<file path="config.mk">
export PLATFORM = ihp-sg13g2
export DESIGN_NAME = pwmin_capture
export DESIGN_NICKNAME = d
export VERILOG_FILES = /design/src/rtl/pwmin_capture.sv
export SDC_FILE = /design/constraint.sdc
export NUM_CORES = 1
export LEC_CHECK = 0
export ABC_AREA = 1
export BUFFER_PORTS_ARGS = -buffer_cell sg13g2_buf_2
export CORE_MARGIN = 18
export CORE_UTILIZATION = 40
export DETAILED_ROUTE_END_ITERATION = 8
export PLACE_DENSITY = 0.63
export SLEW_MARGIN = 10
export SYNTH_ARGS = -nofsm -noshare
export SYNTH_HDL_FRONTEND = slang
export SYNTH_SLANG_ARGS = --single-unit
</file>
<file path="constraint.sdc">
create_clock -name clk -period 3.3 [get_ports clk]
set_input_delay 0.825 -clock clk [delete_from_list [all_inputs] [get_ports clk]]
set_output_delay 0.825 -clock clk [all_outputs]
set_load 0.03 [all_outputs]
</file>
<file path="src/rtl/pwmin_capture.sv">
// PWM/direction input capture: measures high time and period of a synchronized
// PWM line and reports a signed duty value whose sign follows the direction line.
module pwmin_capture #(
    parameter int unsigned TIMEOUT  = 10000000,
    parameter int unsigned CNT_BITS = 32
) (
    input  logic                       clk,
    input  logic                       rst_n,
    input  logic                       enable,
    input  logic                       pwm,
    input  logic                       dir,
    output logic signed [CNT_BITS-1:0] duty,
    output logic        [CNT_BITS-1:0] width,
    output logic        [CNT_BITS-1:0] period,
    output logic                       valid,
    output logic                       timeout,
    output logic                       level
);

    localparam int unsigned W = CNT_BITS;

    typedef enum logic [1:0] {
        ST_IDLE = 2'd0,
        ST_HIGH = 2'd1,
        ST_LOW  = 2'd2
    } state_e;

    state_e         state_q,   state_d;
    logic           pwm_s1_q,  pwm_s1_d;
    logic           pwm_s2_q,  pwm_s2_d;
    logic           pwm_prv_q, pwm_prv_d;
    logic           dir_s1_q,  dir_s1_d;
    logic           dir_s2_q,  dir_s2_d;
    logic [W-1:0]   hi_cnt_q,  hi_cnt_d;
    logic [W-1:0]   per_cnt_q, per_cnt_d;
    logic [W-1:0]   width_l_q, width_l_d;
    logic           dir_l_q,   dir_l_d;
    logic [W-1:0]   duty_q,    duty_d;
    logic [W-1:0]   width_q,   width_d;
    logic [W-1:0]   period_q,  period_d;
    logic           valid_q,   valid_d;
    logic           timeout_q, timeout_d;

    logic           rise;
    logic           fall;
    logic           at_limit;

    // Next-state and output computation
    always_comb begin
        state_d   = state_q;
        hi_cnt_d  = hi_cnt_q;
        per_cnt_d = per_cnt_q;
        width_l_d = width_l_q;
        dir_l_d   = dir_l_q;
        duty_d    = duty_q;
        width_d   = width_q;
        period_d  = period_q;
        timeout_d = timeout_q;
        valid_d   = 1'b0;

        pwm_s1_d  = pwm;
        pwm_s2_d  = pwm_s1_q;
        pwm_prv_d = pwm_s2_q;
        dir_s1_d  = dir;
        dir_s2_d  = dir_s1_q;

        rise      = pwm_s2_q & ~pwm_prv_q;
        fall      = ~pwm_s2_q & pwm_prv_q;
        at_limit  = (per_cnt_q == W'(TIMEOUT));

        if (!enable) begin
            state_d   = ST_IDLE;
            hi_cnt_d  = '0;
            per_cnt_d = '0;
        end else begin
            case (state_q)
                ST_IDLE: begin
                    hi_cnt_d  = '0;
                    per_cnt_d = '0;
                    if (rise) begin
                        hi_cnt_d  = W'(1);
                        per_cnt_d = W'(1);
                        state_d   = ST_HIGH;
                    end
                end
                ST_HIGH: begin
                    if (at_limit) begin
                        duty_d    = '0;
                        width_d   = '0;
                        period_d  = '0;
                        timeout_d = 1'b1;
                        valid_d   = 1'b1;
                        hi_cnt_d  = '0;
                        per_cnt_d = '0;
                        state_d   = ST_IDLE;
                    end else begin
                        hi_cnt_d  = hi_cnt_q + W'(1);
                        per_cnt_d = per_cnt_q + W'(1);
                        if (fall) begin
                            width_l_d = hi_cnt_q;
                            dir_l_d   = dir_s2_q;
                            state_d   = ST_LOW;
                        end
                    end
                end
                ST_LOW: begin
                    // A rising edge on the limit cycle still completes the period
                    if (rise) begin
                        period_d  = per_cnt_q;
                        width_d   = width_l_q;
                        duty_d    = dir_l_q ? width_l_q : (W'(0) - width_l_q);
                        timeout_d = 1'b0;
                        valid_d   = 1'b1;
                        hi_cnt_d  = W'(1);
                        per_cnt_d = W'(1);
                        state_d   = ST_HIGH;
                    end else if (at_limit) begin
                        duty_d    = '0;
                        width_d   = '0;
                        period_d  = '0;
                        timeout_d = 1'b1;
                        valid_d   = 1'b1;
                        hi_cnt_d  = '0;
                        per_cnt_d = '0;
                        state_d   = ST_IDLE;
                    end else begin
                        per_cnt_d = per_cnt_q + W'(1);
                    end
                end
                default: begin
                    hi_cnt_d  = '0;
                    per_cnt_d = '0;
                    state_d   = ST_IDLE;
                end
            endcase
        end
    end

    // State and output registers
    always_ff @(posedge clk or negedge rst_n) begin
        if (!rst_n) begin
            state_q   <= ST_IDLE;
            pwm_s1_q  <= 1'b0;
            pwm_s2_q  <= 1'b0;
            pwm_prv_q <= 1'b0;
            dir_s1_q  <= 1'b0;
            dir_s2_q  <= 1'b0;
            hi_cnt_q  <= '0;
            per_cnt_q <= '0;
            width_l_q <= '0;
            dir_l_q   <= 1'b0;
            duty_q    <= '0;
            width_q   <= '0;
            period_q  <= '0;
            valid_q   <= 1'b0;
            timeout_q <= 1'b0;
        end else begin
            state_q   <= state_d;
            pwm_s1_q  <= pwm_s1_d;
            pwm_s2_q  <= pwm_s2_d;
            pwm_prv_q <= pwm_prv_d;
            dir_s1_q  <= dir_s1_d;
            dir_s2_q  <= dir_s2_d;
            hi_cnt_q  <= hi_cnt_d;
            per_cnt_q <= per_cnt_d;
            width_l_q <= width_l_d;
            dir_l_q   <= dir_l_d;
            duty_q    <= duty_d;
            width_q   <= width_d;
            period_q  <= period_d;
            valid_q   <= valid_d;
            timeout_q <= timeout_d;
        end
    end

    assign duty    = $signed(duty_q);
    assign width   = width_q;
    assign period  = period_q;
    assign valid   = valid_q;
    assign timeout = timeout_q;
    assign level   = pwm_s2_q;

endmodule

</file>
==> results of run 1 <==
report_power, final:
group          switching, W  internal, W  total [W]
Clock              0.000708      0.00138    0.00209
Sequential        0.0000797      0.00350    0.00358
Combinational      0.000342     0.000170   0.000513
Yosys cell counts:
| master | n |
|---|---|
| o21ai_1 | 148 |
| nor4_2 | 1 |
| nor3_1 | 69 |
| a21o_1 | 3 |
| nand3_1 | 37 |
| xnor2_1 | 3 |
| dfrbpq_1 | 202 |
| nand4_1 | 19 |
| buf_1 | 36 |
| nand2_2 | 2 |
| a21oi_1 | 40 |
| nor4_1 | 6 |
| nand2_1 | 170 |
| buf_2 | 1 |
| nor2_2 | 5 |
| dlygate4sd2_1 | 1 |
| nor2b_1 | 10 |
| buf_4 | 2 |
| nor3_2 | 6 |
| and3_1 | 2 |
| inv_2 | 1 |
| inv_1 | 144 |
| nand3b_1 | 6 |
| a22oi_1 | 10 |
| a221oi_1 | 1 |
| nor2_1 | 136 |
| nand2b_1 | 2 |
| buf_8 | 6 |
| a21oi_2 | 1 |
| and2_1 | 4 |
registers in the layout (all words and copies together), names as in the netlist:
register and flops:
valid 1, state_q 2, timeout 1, pwm_s1_q 1, width_l_q 32, pwm_prv_q 1
per_cnt_q 32, period 32, duty 32, width 32, dir_s1_q 1, level 1
dir_l_q 1, hi_cnt_q 32, dir_s2_q 1
area by class of cell:
class / instances / area (um^2)
clock buffers: 34 / 1430
fillers: 2462 / 22400
flip-flops and latches: 202 / 9900
multi-input cells: 681 / 5820
repair buffers: 193 / 1600
inverters: 145 / 791
cell families after synthesis:
| group | share of synthesized area |
|---|---|
| AO/OA/AOI/OAI | 0.111 |
| XOR/XNOR | 0.00257 |
| buffers and inverters | 0.0735 |
| flip-flops | 0.583 |
| AND/OR/NAND/NOR | 0.230 |
worst max-delay path, stage by stage (launching register included):
cell and delay, ns:
dfrbpq_1 0.21, nor2_2 0.09, nand3_1 0.13, nor2_1 0.11
nand2_1 0.11, nor2_1 0.15, nand3_1 0.17, nor2_1 0.11
nand2_2 0.10, nor2_2 0.11, nand2_1 0.12, nor2_2 0.11
nand2_2 0.09, nor2_2 0.10, nand2_1 0.11, nor2_1 0.12
inv_1 0.08, nor2_1 0.09, nand2_1 0.11, nor2_2 0.15
nand3_1 0.14, nand2_1 0.06, nand2_1 0.05, a22oi_1 0.07
final timing paths:
| path | startpoint | to | slack, ns | cells past startpoint |
|---|---|---|---|---|
| min in group asynchronous | rst_n | hi_cnt_q[6]$_DFFE_PN0P_ | 0.94 | 2 |
| worst min register to register | pwm_s1_q$_DFF_PN0_ | level$_DFF_PN0_ | 0.19 | 0 |
| max in group asynchronous | rst_n | dir_s2_q$_DFF_PN0_ | 1.61 | 5 |
| worst max register to register | width_l_q[0]$_DFFE_PN0P_ | duty[28]$_DFFE_PN0P_ | 0.50 | 23 |
| worst min-delay path | pwm_s1_q$_DFF_PN0_ | level$_DFF_PN0_ | 0.19 | 0 |
| worst max-delay path | width_l_q[0]$_DFFE_PN0P_ | duty[28]$_DFFE_PN0P_ | 0.50 | 23 |
layer usage:
layer   wire [um]  GRT usage  vias to the layer above  part of all wire
Metal4        525          0                        0             0.015
Metal1          -          -                     4036                 -
Metal5          0          0                        -                 0
Metal3      16600      0.137                       98              0.49
Metal2      17100      0.182                     3531              0.50
metrics by stage:
stage,hold WS [ns],util,area (um^2)
global placement,0.185,0.432,18100
floorplan,0.184,-,17000
global route,0.189,0.466,19500
CTS,0.188,0.466,19500
finish,0.189,0.466,19500
detailed placement,0.187,0.432,18100
==> flow_summary_export.csv, run 1 <==
group,metric,value,unit
clocking,cts_buffer_depth,3,
worst_setup_path,path_class,"reg -> reg",
grt,grtUsageTotal,0.0786,
logic_synthesis,ys_types,30,
clocking,clk_latency,0.30,ns
timing,worst_pin_slew,0.440,ns
logic_synthesis,synth_warnings,1,
logic_synthesis,ys_seq_elements,202,
die,coreArea,0.0419,mm^2
routing,routed_wl,34300,um
logic_synthesis,synthCells,1074,
logic_synthesis,ys_seq_area_frac,0.583,
clocking,cts_sinks,202,
placed_design,placedCellCount,1221,
routing,via_per_inst,6.11,
clocking,cts_hold_buffers,0,
routing,num_vias,7665,
grt,grt_overflow_total,0,
die,die_y,242,um
timing,period_needed,2.80,ns
timing,fmax,0.357,GHz
cells_and_area,most-common-layout-cells,"dfrbpq_1 (202), nand2_1 (170), o21ai_1 (148)",
clocking,numCtsBuffers,31,
cells_and_area,fin_cells,1255,
worst_setup_path,cp.arrival,2.97,ns
logic_synthesis,netlist_area,0.0170,mm^2
timing,finalHoldViolCount,0,
hold_path,hp-class,"reg -> reg",
die,placementRows,54,
worst_setup_path,worstSetupStartpointType,"flop",
logic_synthesis,synth_area_leader_cell,"dfrbpq_1",
timing,min_period_over_period,0.849,
placed_design,gp_congestion,0.451,
timing,drv_fanout,0,
worst_setup_path,end_kind,"flop",
logic_synthesis,synth_top_area_frac,0.583,
logic_synthesis,synthTopCellsByArea,"dfrbpq_1 (58%), o21ai_1 (7.9%), nand2_1 (7.3%), nor2_1 (5.8%), inv_1 (4.6%)",
timing,max_slew_margin,0.825,
power_and_ir_drop,p_per_area,316,mW/mm^2
timing,finalSetupViolCount,0,
routing,dr.pass1.iters,5,
die,ioPinCount,104,
timing,fin_tns_setup,0,ns
timing,slew_violations,0,
routing,antenna_left,0,
placed_design,hpwl,27000,um
die,taps,0,
cells_and_area,syn_to_final_growth,15.2,%
power_and_ir_drop,p_total,0.00619,W
power_and_ir_drop,power.leakage,1500,nW
logic_synthesis,synth_nets,1079,
worst_setup_path,path_max_fanout,6,
cells_and_area,final_net_count,1259,
worst_setup_path,critical_path_required,3.47,ns
grt,grt_pass1_vias,7977,
clocking,cts_setup_buffers,0,
routing,wire_per_inst,27.3,um
timing,worst_slack,0.498,ns
die,die_width,242,um
placed_design,post-place-ws,0.613,ns
clocking,cts_root_buffer,"buf_8",
cells_and_area,final_common_cell,"dfrbpq_1",
job,cap_violations,0,
clocking,clk_pin_slew_worst_paths,0.03,ns
routing,drtIter0Drc,323,
grt,grt_pass1_wl,54400,um
placed_design,port_buffers,103,
cells_and_area,drive_gt1_frac,0.127,
routing,drc_errors,0,
cells_and_area,diodes,0,
clocking,htreeDepth,2,
logic_synthesis,syn_area_per_cell,15.8,um^2
grt,antenna_found_initial,0,
timing,final.setup_skew,0.00711,ns
grt,grt_max_degree,9,
clocking,cts_tree,"built",
status,run_status,"finished clean",
clocking,ctsResizeCount,0,
die,die_area,0.0585,mm^2
die,initial_core_util,0.405,
power_and_ir_drop,ir_worst_vdd,6.94,mV
timing,rsz0062_at_grt,"no",
(Power assumes the default switching activity.)
==> inputs of run 2 (changes only) <==
Settings changed: PLACE_DENSITY 0.63 to 0.66.
Clock period 3.3 ns to 2.5 ns, I/O delays scaled along.
==> run 2 against run 1 <==
Against the previous run: the flow now finishes with violations (negative setup slack); worst hold slack improved by 0.0034 ns; sequential power rose by 32%; worst setup slack worse by 0.52 ns; first-iteration DRC count rose by 50%; critical endpoint is now per_cnt_q[31]$_DFF_PN0_; largest power group unchanged.
==> flow_summary_export.csv, run 2 (same netlist as run 1, synthesis figures left out) <==
group,metric,value,unit
cells_and_area,final_common_cell,"dfrbpq_1",
timing,min_period_over_period,1.01,
die,die_width,242,um
power_and_ir_drop,power.leakage,1470,nW
routing,via_per_inst,6.08,
cells_and_area,most-common-layout-cells,"dfrbpq_1 (199), nand2_1 (163), o21ai_1 (148)",
grt,grt_overflow_total,0,
power_and_ir_drop,p_per_area,408,mW/mm^2
die,taps,0,
clocking,clk_pin_slew_worst_paths,0.03,ns
cells_and_area,final_net_count,1313,
hold_path,whs_endpoint,"level$_DFF_PN0_",
timing,max_slew_margin,0.804,
placed_design,gp_congestion,0.461,
worst_setup_path,r2r_end,"per_cnt_q[31]$_DFF_PN0_",
placed_design,placed_area,0.0183,mm^2
timing,worst_pin_slew,0.491,ns
timing,drv_fanout,0,
power_and_ir_drop,p_total,0.00818,W
clocking,cts_tree,"built",
die,ioPinCount,104,
clocking,numCtsBuffers,31,
timing,fmax,0.397,GHz
job,cap_violations,0,
clocking,clk_latency,0.30,ns
grt,grt_pass1_vias,7935,
routing,dr.pass1.iters,5,
cells_and_area,drive_gt1_frac,0.138,
cells_and_area,syn_to_final_growth,18.2,%
hold_path,hp-class,"reg -> reg",
worst_setup_path,reg2reg_slack,-0.02,ns
timing,final.setup_skew,0.00705,ns
die,die_y,242,um
routing,drc_errors,0,
grt,grtUsageTotal,0.0768,
cells_and_area,stdcell_area,0.0200,mm^2
routing,num_vias,7962,
timing,slew_violations,0,
timing,finalHoldViolCount,0,
timing,finalSetupViolCount,2,
worst_setup_path,worstSetupStartpointType,"flop",
worst_setup_path,critical_path_required,2.68,ns
die,placementRows,54,
worst_setup_path,reg2reg_from,"per_cnt_q[0]$_DFF_PN0_",
hold_path,holdCritStartpoint,"pwm_s1_q$_DFF_PN0_",
clocking,cts_root_buffer,"buf_8",
timing,rsz0062_at_grt,"yes",
grt,grt_max_degree,9,
cells_and_area,diodes,0,
clocking,cts_sinks,202,
worst_setup_path,path_max_fanout,5,
clocking,cts_buffer_depth,3,
status,violations,"negative setup slack",
placed_design,port_buffers,103,
routing,antenna_left,0,
status,run_status,"finished with violations",
hold_path,holdPathStages,0,
clocking,htreeDepth,2,
routing,wire_per_inst,26.2,um
die,coreArea,0.0419,mm^2
grt,antenna_found_initial,0,
routing,routed_wl,34400,um
die,die_area,0.0585,mm^2
worst_setup_path,path_class,"reg -> reg",
grt,grt_pass1_wl,52800,um
worst_setup_path,cp.arrival,2.70,ns
die,initial_core_util,0.405,
timing,worst_slack,-0.0212,ns
routing,drtIter0Drc,483,
placed_design,hpwl,26800,um
power_and_ir_drop,ir_worst_vdd,8.00,mV
worst_setup_path,end_kind,"flop",
worst_setup_path,rr_worst_depth,14,
timing,period_needed,2.52,ns
run 2: cell count changes in the layout (fill, tap and decap cells not counted):
cell | previous run | this run
buf_1 | 84 | 135
buf_2 | 108 | 107
buf_4 | 1 | 3
buf_8 | 5 | 7
dfrbpq_1 | 202 | 199
dfrbpq_2 | 0 | 3
inv_1 | 144 | 143
inv_2 | 1 | 2
nand2_1 | 170 | 163
nand2_2 | 2 | 9
nor2_1 | 136 | 131
nor2_2 | 5 | 10
nor3_1 | 69 | 67
nor3_2 | 6 | 8
run 2: per-layer routing:
metal | vias up | routed length (um) | track usage
Metal2 | 3667 | 17300 | 0.182
Metal1 | 4141 | - | -
Metal5 | - | 24 | 0
Metal4 | 4 | 939 | 0.000749
Metal3 | 150 | 16100 | 0.130
run 2: worst max-delay path, stage by stage (launching register included):
cell	delay [ns]
dfrbpq_2	0.19
nand3_1	0.16
nor3_2	0.18
nand4_1	0.21
nor3_2	0.20
nand4_1	0.21
nor3_2	0.17
nand4_1	0.20
nor3_2	0.15
nand4_1	0.18
buf_1	0.11
nor3_2	0.17
nand3_1	0.14
nand2_1	0.05
a21oi_1	0.06
run 2: final cells by class:
class	count	area [um^2]
Multi-Input combinational cell	681	5880
Clock buffer	34	1430
Fill cell	2460	21900
Timing Repair Buffer	247	2040
Sequential cell	202	9900
Inverter	145	793
run 2: report_power, final:
| group | total [W] | switching, W | internal (W) |
|---|---|---|---|
| Clock | 0.00276 | 0.000937 | 0.00182 |
| Sequential | 0.00473 | 0.0000995 | 0.00463 |
| Combinational | 0.000698 | 0.000460 | 0.000238 |
| Total | 0.00818 | 0.00150 | 0.00669 |
run 2: through the flow:
stage / utilization / setup TNS, ns / instances / setup WS (ns) / hold WS [ns]
CTS: 0.472 / 0 / 1281 / 0.0157 / 0.192
finish: 0.478 / -0.0396 / 1309 / -0.0212 / 0.193
global placement: 0.437 / 0 / 1245 / 0.0529 / 0.186
detailed placement: 0.437 / -0.187 / 1245 / -0.0831 / 0.185
global route: 0.478 / -0.674 / 1309 / -0.136 / 0.199
floorplan: - / 0 / 1074 / 0.309 / 0.184
run 2: worst max-delay path by stage:
stage | start | endpoint | slack (ns) | cells after the start
2_1_floorplan | per_cnt_q[2]$_DFF_PN0_ | per_cnt_q[30]$_DFF_PN0_ | 0.31 | 13
3_3_place_gp | width_l_q[0]$_DFFE_PN0P_ | duty[28]$_DFFE_PN0P_ | 0.05 | 23
3_5_place_dp | width_l_q[0]$_DFFE_PN0P_ | duty[27]$_DFFE_PN0P_ | -0.08 | 23
4_1_cts | width_l_q[0]$_DFFE_PN0P_ | duty[27]$_DFFE_PN0P_ | 0.02 | 23
5_1_grt | per_cnt_q[0]$_DFF_PN0_ | per_cnt_q[31]$_DFF_PN0_ | -0.14 | 14
6_report | per_cnt_q[0]$_DFF_PN0_ | per_cnt_q[31]$_DFF_PN0_ | -0.02 | 14
run 2: repair_timing:
action / CTS / global route
resized for setup: 2 / 17
setup endpoints to repair: 5 / 19
pin swaps: 1 / 20
hold buffers: 0 / 0
setup buffers: 2 / 28
